<file path="config.mk">
export PLATFORM = asap7
export DESIGN_NAME = draw_port_arbiter
export DESIGN_NICKNAME = d
export VERILOG_FILES = /design/src/rtl/draw_port_arbiter.sv
export SDC_FILE = /design/constraint.sdc
export NUM_CORES = 1
export LEC_CHECK = 0
export BUFFER_PORTS_ARGS = -buffer_cell BUFx4_ASAP7_75t_R
export CORE_ASPECT_RATIO = 1.1
export CORE_MARGIN = 2
export CORE_UTILIZATION = 40
export CORNER = BC
export DETAILED_ROUTE_END_ITERATION = 10
export PLACE_DENSITY = 0.66
export SLEW_MARGIN = 20
export SYNTH_ARGS = -nofsm -noshare
export SYNTH_HDL_FRONTEND = slang
export SYNTH_SLANG_ARGS = --single-unit
</file>
<file path="constraint.sdc">
# times in ps, capacitances in fF
create_clock -name clock -period 604 [get_ports clock]
set_clock_uncertainty 10 [all_clocks]
set_input_delay 30.2 -clock clock [delete_from_list [all_inputs] [get_ports clock]]
set_output_delay 30.2 -clock clock [all_outputs]
set_load 10 [all_outputs]
</file>
<file path="src/rtl/draw_port_arbiter.sv">
// draw_port_arbiter: shares the single frame-buffer write port among three
// drawing engines. Whole bursts are granted (round-robin or fixed priority),
// the granted engine's pixels are registered and clipped to the screen, and a
// watchdog reclaims the port from an engine that never signals done.
module draw_port_arbiter #(
  parameter int NUM_REQ        = 3,
  parameter int FIXED_PRIORITY = 0,
  parameter int MAX_BURST      = 19201,
  parameter int SCREEN_W       = 160,
  parameter int SCREEN_H       = 120
) (
  input  logic                   clock,
  input  logic                   reset,
  input  logic [NUM_REQ-1:0]     req,
  input  logic [NUM_REQ-1:0]     done,
  input  logic [NUM_REQ-1:0]     plot_en,
  input  logic [8*NUM_REQ-1:0]   x_in,
  input  logic [7*NUM_REQ-1:0]   y_in,
  input  logic [3*NUM_REQ-1:0]   color_in,
  output logic [NUM_REQ-1:0]     grant,
  output logic [7:0]             X,
  output logic [6:0]             Y,
  output logic [2:0]             color_out,
  output logic                   draw_enable,
  output logic                   busy,
  output logic                   timeout_flag
);

  localparam int WD_W = $clog2(MAX_BURST + 1);

  typedef enum logic [1:0] {S_IDLE, S_GRANT, S_BURST, S_RELEASE} state_t;

  state_t          state_q, state_d;
  logic [1:0]      gidx_q, gidx_d;
  logic [1:0]      ptr_q, ptr_d;
  logic [WD_W-1:0] wdog_q, wdog_d;
  logic            tflag_q, tflag_d;
  logic [7:0]      x_q, x_d;
  logic [6:0]      y_q, y_d;
  logic [2:0]      col_q, col_d;
  logic            de_q, de_d;

  logic            win_found;
  logic [1:0]      win_idx;
  logic [7:0]      x_sel;
  logic [6:0]      y_sel;
  logic [2:0]      c_sel;
  logic            pe_sel, done_sel, wd_expire, in_bounds;

  // Requester index visited k steps after the round-robin pointer, wrapping 2 -> 0.
  function automatic logic [1:0] rr_idx(input logic [1:0] base, input int k);
    int t;
    t = int'(base) + k;
    if (t >= NUM_REQ) t = t - NUM_REQ;
    return 2'(t);
  endfunction

  // Pick the next winner; descending scan so the highest-priority candidate is written last.
  always_comb begin
    win_found = 1'b0;
    win_idx   = 2'd0;
    for (int k = NUM_REQ - 1; k >= 0; k--) begin
      if (FIXED_PRIORITY != 0) begin
        if (req[k]) begin
          win_found = 1'b1;
          win_idx   = 2'(k);
        end
      end else begin
        if (req[rr_idx(ptr_q, k)]) begin
          win_found = 1'b1;
          win_idx   = rr_idx(ptr_q, k);
        end
      end
    end
  end

  // Route the granted requester's pixel lane and evaluate clipping / watchdog expiry.
  always_comb begin
    x_sel     = x_in[8*gidx_q +: 8];
    y_sel     = y_in[7*gidx_q +: 7];
    c_sel     = color_in[3*gidx_q +: 3];
    pe_sel    = plot_en[gidx_q];
    done_sel  = done[gidx_q];
    wd_expire = (wdog_q == WD_W'(MAX_BURST - 1));
    in_bounds = (int'(x_sel) < SCREEN_W) && (int'(y_sel) < SCREEN_H);
  end

  // State register.
  always_ff @(posedge clock) begin
    if (reset) state_q <= S_IDLE;
    else       state_q <= state_d;
  end

  // Next-state logic: a burst ends only on done from the owner or watchdog expiry.
  always_comb begin
    state_d = state_q;
    case (state_q)
      S_IDLE:    if (win_found) state_d = S_GRANT;
      S_GRANT:   state_d = S_BURST;
      S_BURST:   if (done_sel || wd_expire) state_d = S_RELEASE;
      S_RELEASE: state_d = S_IDLE;
      default:   state_d = S_IDLE;
    endcase
  end

  // Next values for grant owner, pointer, watchdog, sticky flag and the pixel registers.
  always_comb begin
    gidx_d  = gidx_q;
    ptr_d   = ptr_q;
    wdog_d  = wdog_q;
    tflag_d = tflag_q;
    x_d     = x_q;
    y_d     = y_q;
    col_d   = col_q;
    de_d    = 1'b0;
    case (state_q)
      S_IDLE:    if (win_found) gidx_d = win_idx;
      S_GRANT:   wdog_d = '0;
      S_BURST: begin
        wdog_d = wdog_q + 1'b1;
        x_d    = x_sel;
        y_d    = y_sel;
        col_d  = c_sel;
        de_d   = pe_sel && in_bounds;
        // A done arriving on the expiry cycle wins: it is a normal completion.
        if (!done_sel && wd_expire) tflag_d = 1'b1;
      end
      S_RELEASE: ptr_d = (gidx_q == 2'd2) ? 2'd0 : gidx_q + 2'd1;
      default:   ;
    endcase
  end

  // Control and pixel registers; reset also clears the pixel outputs so nothing is written after it.
  always_ff @(posedge clock) begin
    if (reset) begin
      gidx_q  <= 2'd0;
      ptr_q   <= 2'd0;
      wdog_q  <= '0;
      tflag_q <= 1'b0;
      x_q     <= 8'd0;
      y_q     <= 7'd0;
      col_q   <= 3'd0;
      de_q    <= 1'b0;
    end else begin
      gidx_q  <= gidx_d;
      ptr_q   <= ptr_d;
      wdog_q  <= wdog_d;
      tflag_q <= tflag_d;
      x_q     <= x_d;
      y_q     <= y_d;
      col_q   <= col_d;
      de_q    <= de_d;
    end
  end

  // Outputs: grant is one-hot while the port is owned (grant and burst states).
  always_comb begin
    grant        = '0;
    if (state_q == S_GRANT || state_q == S_BURST) grant = NUM_REQ'(1) << gidx_q;
    busy         = (state_q != S_IDLE);
    X            = x_q;
    Y            = y_q;
    color_out    = col_q;
    draw_enable  = de_q;
    timeout_flag = tflag_q;
  end

endmodule

</file>
<file path="asap7_excerpts/config.mk">
# Some lines of asap7/config.mk
# The design's config.mk overrides what is set with ?=.
export DONT_USE_CELLS          = *x1p*_ASAP7* *xp*_ASAP7*
export DONT_USE_CELLS          += SDF* ICG*
export IO_PLACER_H             ?= M4
export IO_PLACER_V             ?= M5
export MIN_ROUTING_LAYER       ?= M2
export MIN_CLK_ROUTING_LAYER   ?= M4
export MAX_ROUTING_LAYER       ?= M7
</file>
<file path="asap7_excerpts/tech.lef">
# Some lines of asap7/lef/asap7_tech_1x_201209.lef
LAYER M2
  TYPE ROUTING ;
  DIRECTION HORIZONTAL ;
  WIDTH 0.018 ;
  PITCH 0.045 0.036 ;
END M2
LAYER M3
  TYPE ROUTING ;
  DIRECTION VERTICAL ;
  PITCH 0.036 ;
  WIDTH 0.018 ;
END M3
LAYER M4
  TYPE ROUTING ;
  DIRECTION HORIZONTAL ;
  PITCH 0.048 ;
  WIDTH 0.024 ;
END M4
LAYER M5
  TYPE ROUTING ;
  DIRECTION VERTICAL ;
  PITCH 0.048 ;
  WIDTH 0.024 ;
END M5
LAYER M6
  TYPE ROUTING ;
  DIRECTION HORIZONTAL ;
  PITCH 0.064 ;
  WIDTH 0.032 ;
END M6
LAYER M7
  TYPE ROUTING ;
  DIRECTION VERTICAL ;
  PITCH 0.064 ;
  WIDTH 0.032 ;
  TYPE ROUTING ;
  DIRECTION VERTICAL ;
END M7
# Some lines of asap7/lef/asap7sc7p5t_28_R_1x_220121a.lef
SITE asap7sc7p5t
  CLASS CORE ;
  SIZE 0.054 BY 0.270 ;
END asap7sc7p5t
</file>
<file path="asap7_excerpts/setRC.tcl">
# Some lines of asap7/setRC.tcl
# kohm/um and fF/um, for estimates until the routed wires are extracted.
set_layer_rc -layer M2 -resistance 4.62311E-02 -capacitance 1.84542E-01
set_layer_rc -layer M3 -resistance 3.63251E-02 -capacitance 1.53955E-01
set_layer_rc -layer M4 -resistance 2.03083E-02 -capacitance 1.89434E-01
set_layer_rc -layer M5 -resistance 1.93005E-02 -capacitance 1.71593E-01
set_layer_rc -layer M6 -resistance 1.18619E-02 -capacitance 1.76146E-01
set_layer_rc -layer M7 -resistance 1.25311E-02 -capacitance 1.47030E-01
set_wire_rc -signal -resistance 3.23151E-02 -capacitance 1.73323E-01
set_wire_rc -clock -resistance 5.13971E-02 -capacitance 1.44549E-01
</file>
<file path="asap7_excerpts/cells.lib">
/* Excerpt of the cell library that the flow read, with its values unchanged. Cells: for some kinds
   of gate, the type with the most total area after synthesis (run 1). Some cells of the worst setup
   path after layout (run 1) are included. Delay tables are given for some arcs of that path.
   Further tables are examples, with their first few index points only. Units and nominal
   conditions, the same in each file, are given once. Everything else is left out. */
/* asap7/lib/NLDM/asap7sc7p5t_AO_RVT_FF_nldm_211120.lib.gz */
library (asap7sc7p5t_AO_RVT_FF_nldm_211120) {
  delay_model : table_lookup;
  capacitive_load_unit (1,ff);
  leakage_power_unit : "1pW";
  time_unit : "1ps";
  voltage_unit : "1V";
  nom_temperature : 0;
  nom_voltage : 0.77;
  operating_conditions (PVT_0P77V_0C) {
    process : 1;
    temperature : 0;
    voltage : 0.77;
  }
  cell (AO21x1_ASAP7_75t_R) {
    area : 0.08748;
    leakage_power () {
      value : 82.0151;
    }
    pin (Y) {
      direction : output;
      function : "(A1 * A2) + (B)";
    }
    pin (A1) {
      direction : input;
      capacitance : 0.620008;
      rise_capacitance : 0.620008;
      fall_capacitance : 0.611597;
    }
    pin (A2) {
      direction : input;
      capacitance : 0.634173;
      rise_capacitance : 0.634173;
      fall_capacitance : 0.634001;
    }
    pin (B) {
      direction : input;
      capacitance : 0.634463;
      rise_capacitance : 0.626818;
      fall_capacitance : 0.634463;
    }
  }
}
/* asap7/lib/NLDM/asap7sc7p5t_INVBUF_RVT_FF_nldm_220122.lib.gz */
library (asap7sc7p5t_INVBUF_RVT_FF_nldm_211120) {
  lu_table_template (delay_template_7x7_x1) {
    variable_1 : input_net_transition;
    variable_2 : total_output_net_capacitance;
  }
  cell (BUFx4_ASAP7_75t_R) {
    area : 0.10206;
    pin (Y) {
      direction : output;
      function : "A";
      timing () {
        related_pin : "A";
        timing_sense : positive_unate;
        timing_type : combinational;
        cell_rise (delay_template_7x7_x1) {
          index_1 ("5, 10, 20, 40, 80, 160, 320");
          index_2 ("2.88, 5.76, 11.52, 23.04, 46.08, 92.16, 184.32");
          values ( \
            "17.9418, 20.6091, 25.1072, 33.219, 48.7811, 79.6383, 141.174", \
            "19.4929, 22.2241, 26.7628, 34.855, 50.4022, 81.2992, 142.764", \
            "22.6094, 25.2545, 29.7397, 37.8495, 53.421, 84.278, 145.832", \
            "27.7883, 30.476, 35.002, 43.107, 58.6292, 89.4103, 150.934", \
            "34.7753, 37.6131, 42.2646, 50.5174, 65.9695, 96.7845, 158.318", \
            "43.6238, 46.7362, 51.6279, 59.911, 75.4447, 106.239, 167.872", \
            "54.4614, 57.9455, 63.2893, 71.9323, 87.4687, 118.128, 179.494" \
          );
        }
      }
    }
    pin (A) {
      direction : input;
      capacitance : 0.581966;
      rise_capacitance : 0.581966;
      fall_capacitance : 0.581489;
    }
  }
  cell (INVx1_ASAP7_75t_R) {
    area : 0.04374;
    leakage_power () {
      value : 32.6162;
    }
    pin (Y) {
      direction : output;
      function : "!A";
      timing () {
        related_pin : "A";
        timing_sense : negative_unate;
        timing_type : combinational;
        cell_rise (delay_template_7x7_x1) {
          index_1 ("5, 10, 20, 40, 80, 160, 320");
          index_2 ("0.72, 1.44, 2.88, 5.76, 11.52, 23.04, 46.08");
          values ( \
            "5.14806, 7.10554, 10.9386, 18.4988, 33.611, 63.8098, 124.057", \
            "6.61307, 8.77241, 12.5882, 20.1878, 35.2695, 65.3812, 125.717", \
            "8.68634, 11.5546, 16.0743, 23.6779, 38.7117, 68.7532, 129.057", \
            "11.5826, 15.3862, 21.4407, 30.6086, 45.8807, 76.0423, 136.01", \
            "15.5679, 20.7902, 28.861, 41.2033, 59.6935, 89.9615, 149.886", \
            "21.3729, 28.3053, 39.0587, 55.8996, 80.5968, 117.616, 178.899", \
            "30.1036, 39.2435, 53.6985, 75.924, 109.691, 159.007, 233.942" \
          );
        }
      }
    }
    pin (A) {
      direction : input;
      capacitance : 0.683716;
      rise_capacitance : 0.683678;
      fall_capacitance : 0.683716;
    }
  }
}
/* asap7/lib/NLDM/asap7sc7p5t_OA_RVT_FF_nldm_211120.lib.gz */
library (asap7sc7p5t_OA_RVT_FF_nldm_211120) {
  cell (OA211x2_ASAP7_75t_R) {
    area : 0.11664;
    leakage_power () {
      value : 109.87;
    }
    pin (Y) {
      direction : output;
      function : "(A1 * B * C) + (A2 * B * C)";
    }
    pin (A1) {
      direction : input;
      capacitance : 0.541166;
      rise_capacitance : 0.536639;
      fall_capacitance : 0.541166;
    }
    pin (A2) {
      direction : input;
      capacitance : 0.570419;
      rise_capacitance : 0.570067;
      fall_capacitance : 0.570419;
    }
    pin (B) {
      direction : input;
      capacitance : 0.437017;
      rise_capacitance : 0.437017;
      fall_capacitance : 0.430291;
    }
    pin (C) {
      direction : input;
      capacitance : 0.447261;
      rise_capacitance : 0.447261;
      fall_capacitance : 0.439142;
    }
  }
}
/* asap7/lib/NLDM/asap7sc7p5t_SIMPLE_RVT_FF_nldm_211120.lib.gz */
library (asap7sc7p5t_SIMPLE_RVT_FF_nldm_250407) {
  cell (AND2x2_ASAP7_75t_R) {
    area : 0.08748;
    cell_leakage_power : 91.3895;
    leakage_power () {
      value : 91.3895;
    }
    pin (Y) {
      direction : output;
      function : "(A * B)";
    }
    pin (A) {
      direction : input;
      capacitance : 0.565527;
      rise_capacitance : 0.565527;
      fall_capacitance : 0.554236;
    }
    pin (B) {
      direction : input;
      capacitance : 0.577011;
      rise_capacitance : 0.576139;
      fall_capacitance : 0.577011;
    }
  }
}
/* asap7/lib/NLDM/asap7sc7p5t_SEQ_RVT_FF_nldm_220123.lib */
library (asap7sc7p5t_SEQ_RVT_FF_nldm_220123) {
  lu_table_template (delay_template_7x7) {
    variable_1 : input_net_transition;
    variable_2 : total_output_net_capacitance;
  }
  power_lut_template (passive_power_template_7x1) {
    variable_1 : input_transition_time;
  }
  cell (DFFHQNx1_ASAP7_75t_R) {
    area : 0.2916;
    leakage_power () {
      value : 150.698;
    }
    pin (QN) {
      direction : output;
      function : "IQN";
      timing () {
        related_pin : "CLK";
        timing_sense : non_unate;
        timing_type : rising_edge;
        cell_fall (delay_template_7x7) {
          index_1 ("5, 10, 20, 40, 80, 160, 320");
          index_2 ("0.72, 1.44, 2.88, 5.76, 11.52, 23.04, 46.08");
          values ( \
            "32.221, 35.789, 41.5655, 50.4255, 65.2031, 92.4605, 145.878", \
            "33.746, 37.3171, 43.095, 51.954, 66.7169, 93.9906, 147.409", \
            "36.461, 40.0331, 45.8049, 54.6668, 69.46, 96.7046, 150.123", \
            "40.3932, 43.9543, 49.7248, 58.5865, 73.3693, 100.627, 154.045", \
            "45.564, 49.1282, 54.8955, 63.7651, 78.5317, 105.809, 159.231", \
            "52.3004, 55.8437, 61.6145, 70.4879, 85.2735, 112.537, 165.966", \
            "60.604, 64.1543, 69.9242, 78.7897, 93.5819, 120.861, 174.31" \
          );
        }
      }
    }
    pin (CLK) {
      direction : input;
      capacitance : 0.52201;
      rise_capacitance : 0.517449;
      fall_capacitance : 0.52201;
      internal_power () {
        when : "(!D * !QN)";
        fall_power (passive_power_template_7x1) {
          index_1 ("5, 10, 20");
          values ( \
            "0.729938, 0.724046, 0.718802" \
          );
        }
      }
    }
    pin (D) {
      direction : input;
      capacitance : 0.62135;
      rise_capacitance : 0.62135;
      fall_capacitance : 0.619256;
    }
    ff (IQN,IQNN) {
      clocked_on : "CLK";
      next_state : "!D";
    }
  }
}
</file>
# Cells and area after synthesis (run 1), for the excerpt's cell types
[synth_cell_usage]
columns = ["cell", "count", "total_area_um2"]
rows = [
  ["DFFHQNx1", 41, 11.956],
  ["AO21x1", 31, 2.712],
  ["OA211x2", 23, 2.683],
  ["AND2x2", 27, 2.362],
  ["INVx1", 38, 1.662],
  ["types not in the excerpt (27)", 130, 14.026],
  ["all cells", 290, 35.400],
]

# Worst setup path after layout (run 1), arc by arc
# With extracted wires. A load is pins plus wire; the timer also models wire resistance, so a delay can differ from the table's value at that load.
[layout_launch]
kind = "reg2out"
launch_clk_at_ps = 41.3
[layout_path_arcs]
columns = ["cell", "pins", "edge_in_out", "input_wire_delay_ps", "in_slew_ps", "fanout", "load_cap_fF", "cell_delay_ps", "t_out_ps"]
rows = [
  ["DFFHQNx1", "CLK->QN", "rise->fall", 0.0, 32.6, 25, 17.86, 83.2, 124.5],
  ["INVx1", "A->Y", "fall->rise", 8.3, 106.6, 21, 16.19, 78.8, 211.6],
  ["AND3x1", "B->Y", "rise->rise", 2.5, 117.9, 1, 0.61, 28.4, 242.5],
  ["BUFx4", "A->Y", "rise->rise", 0.0, 10.4, 1, 10.83, 25.5, 268.0],
]
[layout_capture]
arrival_ps = 269.6
required_time_ps = 563.8
slack_ps = 294.2

==> impl_metrics.json, run 1 <==
{
  "clk_root_buffer_cell": "BUFx2",
  "yosys_register_bits": 41,
  "fp.dieW_um": 12.97,
  "port_buffers": 88,
  "syn_area_um2": 35.40,
  "cp_max_fo": 25,
  "max_clock_freq_ghz": 3.228,
  "yosysTopAreaCell": "DFFHQNx1",
  "cts_buffers": 5,
  "place_hpwl_um": 707,
  "critPathArrivalTime_ps": 270,
  "ir_drop_v": 0.001817,
  "worstMarginPinSlew_ps": 147.1,
  "critPathCaptureType": "primary output",
  "ctsResizeCount": 0,
  "drt-initial-drc-count": 109,
  "die_h_um": 13.87,
  "wl_um": 891,
  "clk_pin_slew_worst_paths_ps": 33,
  "io_pins": 89,
  "synthArstFlopShare": 0,
  "grt_overflow_total": 0,
  "seq_area_frac_synth": 0.3377,
  "grt_first_pass_wirelength_mm": 1.350,
  "rows": 35,
  "drive_above_1_share": 0.4605,
  "p_total_mw": 0.2970,
  "crit_chain": "INVx1 > AND3x1 > BUFx4",
  "reg2reg_depth": 5,
  "syn_nets": 355,
  "core_um2": 84.20,
  "synthDistinctLibCells": 32,
  "cts_tree": "built",
  "diodes": 0,
  "vias": 2839,
  "gp_congestion": 0.5658,
  "wl_per_cell_um": 2.039,
  "yosys-top-cells-area": "DFFHQNx1 (34%), AO21x1 (7.7%), OA211x2 (7.6%)",
  "setup_tns_ps": 0,
  "clock-sinks": 41,
  "avgSynthCellArea_um2": 0.1221,
  "outcome": "finished clean",
  "dp.cells": 428,
  "fin_crit_ps": 309.8,
  "cap_viol_max_count": 0,
  "htree_levels": 2,
  "final_nets": 431,
  "clock_latency_ps": 41,
  "synthFlopType": "DFFHQNx1",
  "hold_violations": 0,
  "crit_required_ps": 564,
  "period_share": 0.5129,
  "p_per_area_mw_per_mm2": 6482,
  "whs_path_depth": 3,
  "worstHoldPathType": "in2reg",
  "syn_inst": 290,
  "via_per_inst": 6.497,
  "dieArea_um2": 179.8,
  "yosys-top-cells-count": "DFFHQNx1 (41), INVx1 (38), AO21x1 (31)",
  "area.growth.synth_to_final_pct": 29.41,
  "start_util": 0.4204,
  "cp_slowest_stage_delay_ps": 83,
  "critPathKind": "reg2out",
  "p_leak_nw": 28.64,
  "synth.most_common_cell": "DFFHQNx1",
  "firstDrtPassIters": 4,
  "slew_headroom": 0.5404,
  "grt_max_degree": 34,
  "grt_pass1_vias": 2687,
  "ant_nets": 0,
  "synth_warnings": 1,
  "clockBufferDepth": 2,
  "drv_slew": 0,
  "drc": 0,
  "track_usage": 0.05866,
  "synth_top_area_frac": 0.3377,
  "setup_violations": 0,
  "crit_slowest_cell": "DFFHQNx1",
  "final_cells": 437,
  "worstSetupStartpointType": "flop",
  "rsz0062_at_grt": "false"
}
worst max-delay path, delay by kind of cell (launching register included):
kind | cells | cell delay (ps)
buf+inv | 2 | 104
flops | 1 | 83
simple gates | 1 | 28
power breakdown:
group          total [mW]  internal [mW]  switching (mW)
Sequential          0.122          0.113         0.00898
Combinational       0.100         0.0483          0.0520
Clock              0.0743         0.0358          0.0385
Total               0.297          0.197          0.0995
registers in the layout (all words and copies together) (netlist names), 2 cells and up:
register   cells
gidx_q         2
color_out      3
wdog_q        15
state_q        2
X              8
Y              7
ptr_q          2
cell type report:
type	instances	area, um2
Fill cell	492	38.39
Multi-Input combinational cell	190	20.06
Sequential cell	41	11.96
Timing Repair Buffer	89	9.054
Tap cell	70	2.041
Inverter	39	1.720
Clock buffer	6	0.8019
Clock inverter	2	0.1750
cells in the final DEF (no fill, tap or decap), drive strengths merged, types with 2 or more instances in the layout:
master,Yosys,final
AOI22,2,2
AND2,27,27
AND4,4,4
AO221,12,12
OAI21,2,2
OA211,23,23
BUF,20,95
AOI21,4,4
OR3,10,10
NAND2,11,11
AND5,3,3
OA21,12,12
AND3,13,13
NOR3,2,2
AO22,8,8
OR4,6,6
AOI211,4,4
NOR2,14,14
AO21,31,31
INV,39,41
DFFHQN,41,41
path summary, 6_finish.rpt:
check	from	endpoint	slack [ps]
max	gidx_q[1]	grant[2]	294
min	req[2]	gidx_q[1]	7
max reg2reg	gidx_q[1]	draw_enable	333
min reg2reg	wdog_q[11]	wdog_q[11]	39
cell families after synthesis:
group | Yosys count | synth area share
compound gates | 98 | 0.3138
simple gates | 92 | 0.2529
buf+inv | 59 | 0.09555
flops | 41 | 0.3377
metal layers:
| metal | share of wire | wire length, um | track usage |
|---|---|---|---|
| M2 | 0.34 | 304 | 0.1048 |
| M3 | 0.42 | 370 | 0.1016 |
| M4 | 0.11 | 101 | 0.03851 |
| M5 | 0.13 | 114 | 0.04876 |
| M6 | 0 | 0 | 0 |
| M7 | 0 | 0 | 0 |
metrics by stage:
stage,hold slack (ps),worst slack (ps),instance area [um2],util
2_1_floorplan,34.31,393.4,35.40,-
3_3_place_gp,37.26,339.7,44.76,0.5316
3_5_place_dp,37.20,336.6,44.76,0.5316
4_1_cts,5.760,298.3,45.81,0.5441
5_1_grt,4.216,276.7,45.81,0.5441
6_report,6.567,294.2,45.81,0.5441
repair_timing:
item / 4_1_cts / 5_1_grt
hold endpoints to repair: 5 / 0
hold buffers: 1 / 0
setup endpoints to repair: 0 / 0
setup buffers: 0 / 0
Note: power is estimated with default switching activity, not from simulation.
==> run 2, diff against run 1 <==
Settings changed: PLACE_DENSITY 0.66 to 0.68.
Clock period 604 ps to 248 ps, I/O delays scaled along.
==> run 2 against run 1 <==
Sequential power rose by 130%. Wire length grew 0.79%. Die area did not move. Via count is 4.3% higher. Non-clock buffer count increased by 15. Utilization up 1.4 points. Power is 140% higher. Largest cell class unchanged. Critical path depth grew 2.
==> impl_metrics.json, run 2 (synthesized netlist as in run 1, its figures left out) <==
{
  "critPathArrivalTime_ps": 215,
  "drive_above_1_share": 0.4843,
  "setup_tns_ps": 0,
  "p_per_area_mw_per_mm2": 15140,
  "clock_latency_ps": 40,
  "htree_levels": 2,
  "max_clock_freq_ghz": 4.204,
  "track_usage": 0.05974,
  "wl_um": 898,
  "design_area_um2": 46.96,
  "place_hpwl_um": 718.9,
  "core_um2": 84.20,
  "critPathCaptureType": "primary output",
  "outcome": "finished clean",
  "io_pins": 89,
  "cts_buffers": 5,
  "slew_headroom": 0.6046,
  "drc": 0,
  "rsz0062_at_grt": "false",
  "grt_overflow_total": 0,
  "die_h_um": 13.87,
  "regMostFlops": "wdog_q",
  "gp_congestion": 0.5626,
  "hold_violations": 0,
  "crit_chain": "INVx1 > AND2x2 > OR2x2 > AND3x1 > BUFx4",
  "cts_tree": "built",
  "clock-sinks": 41,
  "p_leak_nw": 29.76,
  "setup_violations": 0,
  "drt-initial-drc-count": 100,
  "ant_nets": 0,
  "clk_pin_slew_worst_paths_ps": 28,
  "via_per_inst": 6.553,
  "grt_max_degree": 31,
  "firstDrtPassIters": 4,
  "dieArea_um2": 179.8,
  "critPathKind": "reg2out",
  "final_nets": 446,
  "diodes": 0,
  "cap_viol_max_count": 0,
  "vias": 2962,
  "worstMarginPinSlew_ps": 126.5,
  "cp_slowest_stage_delay_ps": 52,
  "rows": 35,
  "largest_reg_flops": 15,
  "ir_drop_v": 0.004696,
  "p_total_mw": 0.7112,
  "drv_slew": 0,
  "worstHoldPathType": "in2reg",
  "worstSetupStartpointType": "flop",
  "fin_crit_ps": 237.9,
  "clk_root_buffer_cell": "BUFx2",
  "crit_slowest_cell": "DFFHQNx2",
  "grt_pass1_vias": 2812,
  "fin_util": 0.5577,
  "crit_required_ps": 226,
  "clockBufferDepth": 2,
  "grt_first_pass_wirelength_mm": 1.394,
  "wl_per_cell_um": 1.987,
  "final_common_cell": "BUFx4",
  "period_share": 0.9592,
  "post_dp_cell_area_um2": 45.37,
  "fp.dieW_um": 12.97,
  "final_cell_mix": "BUFx4 (88), DFFHQNx1 (40), INVx1 (38)",
  "cp_max_fo": 13,
  "start_util": 0.4204,
  "port_buffers": 88,
  "area.growth.synth_to_final_pct": 32.66
}
run 2: report_power, final:
part	switching, mW	internal, mW	total [mW]	leakage (nW)
clock network	0.0838	0.0740	0.158	0.620
registers	0.00901	0.276	0.285	6.76
logic	0.143	0.125	0.268	22.4
total	0.236	0.475	0.711	29.8
run 2: path summary, 6_finish.rpt:
kind,from,to,slack (ps),depth (start not counted)
max,state_q[0],grant[0],10,5
min,y_in[13],Y[6],2,3
max reg2reg,wdog_q[0],wdog_q[9],44,5
min reg2reg,timeout_flag,timeout_flag,37,2
run 2: cell type report:
class / instances / area [um2]
inverters: 39 / 1.720
fillers: 477 / 37.24
multi-input cells: 190 / 20.12
repair buffers: 104 / 10.28
flip-flops and latches: 41 / 11.97
clock buffers: 8 / 0.8311
well taps: 70 / 2.041
run 2: metrics by stage:
stage	setup WS (ps)	hold WS, ps	cells
after CTS	2.255	1.076	451
after floorplan	51.09	16.51	290
after detailed placement	40.64	23.41	435
after global routing	1.355	0.5859	452
after global placement	42.75	23.35	435
final	10.12	1.803	452
run 2: what timing repair did:
action,CTS,global route
hold endpoints to repair,10,1
setup endpoints to repair,3,3
setup buffers,2,0
resized for setup,1,1
hold buffers,6,1
run 2: critical path, delay by kind of cell (launching register included):
kind          cells  cell delay [ps]
buf+inv           2               42
simple gates      3               78
flops             1               52
run 2: metal layers:
layer | up-vias | routed length, um | GRT usage | part of all wire
M6 | 4 | 0 | 0 | 0
M4 | 69 | 118 | 0.04029 | 0.13
M1 | 1208 | - | - | -
M5 | 4 | 90 | 0.03696 | 0.10
M7 | - | 0 | 0 | 0
M2 | 1481 | 296 | 0.1076 | 0.33
M3 | 196 | 392 | 0.1114 | 0.44
==> run 3, diff against run 2 <==
Settings changed: PLACE_DENSITY 0.68 to 0.66, REMOVE_ABC_BUFFERS set to 1.
Clock period 248 ps to 220 ps, I/O delays scaled along.
==> run 3 against run 2 <==
Utilization up 1.4 points. Power up 14%. Count of clock-buffer cells in the layout stayed put. Combinational power up 16%. Sequential share of layout area shrank 0.63 points. Wire length is 2.0% higher. First-iteration DRC count shrank 41%. Register-to-register slack got worse by 24 ps. Cell count grew 2.9%. Critical path type unchanged.
==> impl_metrics.json, run 3 (synthesized netlist as in run 1, its figures left out) <==
{
  "critPathArrivalTime_ps": 190,
  "clk_pin_slew_worst_paths_ps": 30,
  "fin_util": 0.5713,
  "final_cells": 465,
  "r2r_slack_ps": 19,
  "clock_latency_ps": 41,
  "seqPwrFrac": 0.396,
  "drv_slew": 0,
  "crit_required_ps": 199,
  "reg2reg_to": "wdog_q[14]",
  "dp.cells": 443,
  "p_comb_frac": 0.384,
  "cp-endpoint": "grant[2]",
  "grt_overflow_total": 0,
  "layout.area.seq_um2": 11.96,
  "area.growth.synth_to_final_pct": 35.87,
  "fp.dieW_um": 12.97,
  "via_per_inst": 6.269,
  "grt_first_pass_wirelength_mm": 1.418,
  "gp_congestion": 0.5346,
  "clock-sinks": 41,
  "period_share": 0.9591,
  "rows": 35,
  "largest_reg_flops": 15,
  "clockBufferDepth": 2,
  "reg2reg_depth": 5,
  "regMostFlops": "wdog_q",
  "critPathCaptureType": "primary output",
  "power.switching_mw": 0.2685,
  "p_leak_nw": 30.88,
  "track_usage": 0.06111,
  "wl_um": 916,
  "dieArea_um2": 179.8,
  "max_clock_freq_ghz": 4.739,
  "clk_root_buffer_cell": "BUFx2",
  "start_util": 0.4204,
  "outcome": "finished clean",
  "core_um2": 84.20,
  "worstMarginPinSlew_ps": 61.95,
  "fin_worst_hold_slack_ps": 1.234,
  "drt-initial-drc-count": 59,
  "cp_max_fo": 10,
  "vias": 2915,
  "firstDrtPassIters": 4,
  "worstSetupStartpointType": "flop",
  "hold_violations": 0,
  "cap_viol_max_count": 0,
  "fin_crit_ps": 211.0,
  "cts_tree": "built",
  "ir_drop_v": 0.003866,
  "final_nets": 459,
  "worstHoldPathType": "in2reg",
  "regToRegStartpoint": "wdog_q[1]",
  "p_int_mw": 0.5415,
  "place_hpwl_um": 741.1,
  "port_buffers": 88,
  "grt_pass1_vias": 2804,
  "die_h_um": 13.87,
  "final_common_cell": "BUFx4",
  "grt_max_degree": 24,
  "setup.worst_path.start": "state_q[1]",
  "final_cell_mix": "BUFx4 (85), DFFHQNx1 (41), INVx1 (38)",
  "wl_per_cell_um": 1.970,
  "rsz0062_at_grt": "false",
  "multiInputGateArea_um2": 20.12,
  "diodes": 0,
  "slew_headroom": 0.8064,
  "drive_above_1_share": 0.4987,
  "io_pins": 89,
  "p_per_area_mw_per_mm2": 16840,
  "htree_levels": 2,
  "fillCellCount": 487,
  "drc": 0,
  "ant_nets": 0,
  "setup_violations": 0,
  "p_total_mw": 0.8101,
  "critPathKind": "reg2out",
  "cts_buffers": 5,
  "netSwitchingFraction": 0.3315,
  "pwr-share-clk": 0.220
}
[run 3: cell count changes in the layout (fill, tap and decap cells not counted), sizes merged]
| cell | previous run | this run |
|---|---|---|
| BUF | 112 | 125 |
[run 3: worst min-delay path by stage]
stage / endpoint / start / slack [ps] / cells after the start
floorplan: wdog_q[11] / reset / -4 / 1
global placement: wdog_q[11] / reset / 22 / 2
detailed placement: wdog_q[11] / reset / 22 / 2
CTS: X[5] / x_in[13] / 0.2 / 3
global route: X[3] / x_in[11] / 0.3 / 3
finish: X[7] / x_in[15] / 1 / 3
[run 3: layout make-up]
cell class / count / share of cell area
clock buffer: 8 / 0.01728
tap: 70 / 0.04244
inverter: 39 / 0.03577
sequential: 41 / 0.2486
multi-input combinational: 190 / 0.4183
timing repair buffer: 117 / 0.2376
[run 3: what timing repair did]
action | 4_1_cts | 5_1_grt
hold endpoints to repair | 11 | 6
pin swaps | 1 | 0
setup buffers | 1 | 0
resized for setup | 1 | 5
hold buffers | 7 | 6
setup endpoints to repair | 3 | 3
[run 3: power by group through the flow]
stage	Combinational [mW]	Clock [mW]	Sequential, mW
after floorplan	0.187	0	0.343
after global placement	0.304	0	0.332
after detailed placement	0.304	0	0.332
after CTS	0.310	0.179	0.321
after global routing	0.324	0.187	0.322
final	0.311	0.178	0.321
[run 3: metrics by stage]
stage | worst slack [ps] | instance area, um2 | TNS [ps]
after floorplan | -17.54 | 33.74 | -157.8
after global placement | 19.94 | 46.07 | 0
after detailed placement | 18.09 | 46.07 | 0
after CTS | 0.5311 | 47.56 | 0
after global routing | 0.2334 | 48.10 | 0
final | 8.992 | 48.10 | 0
[run 3: worst max-delay path, cell delays in order, from the launching register on]
cell	delay, ps
DFFHQNx1	45
INVx2	11
BUFx6f	17
AND2x4	15
OR2x2	18
AND3x1	21
BUFx4f	20
[run 3: layer usage]
metal / global-route usage / wire, um / part of all wire
M4: 0.04541 / 135 / 0.15
M2: 0.1103 / 295 / 0.32
M3: 0.1151 / 415 / 0.45
M5: 0.03184 / 70 / 0.076
M7: 0 / 0 / 0
M6: 0 / 0 / 0
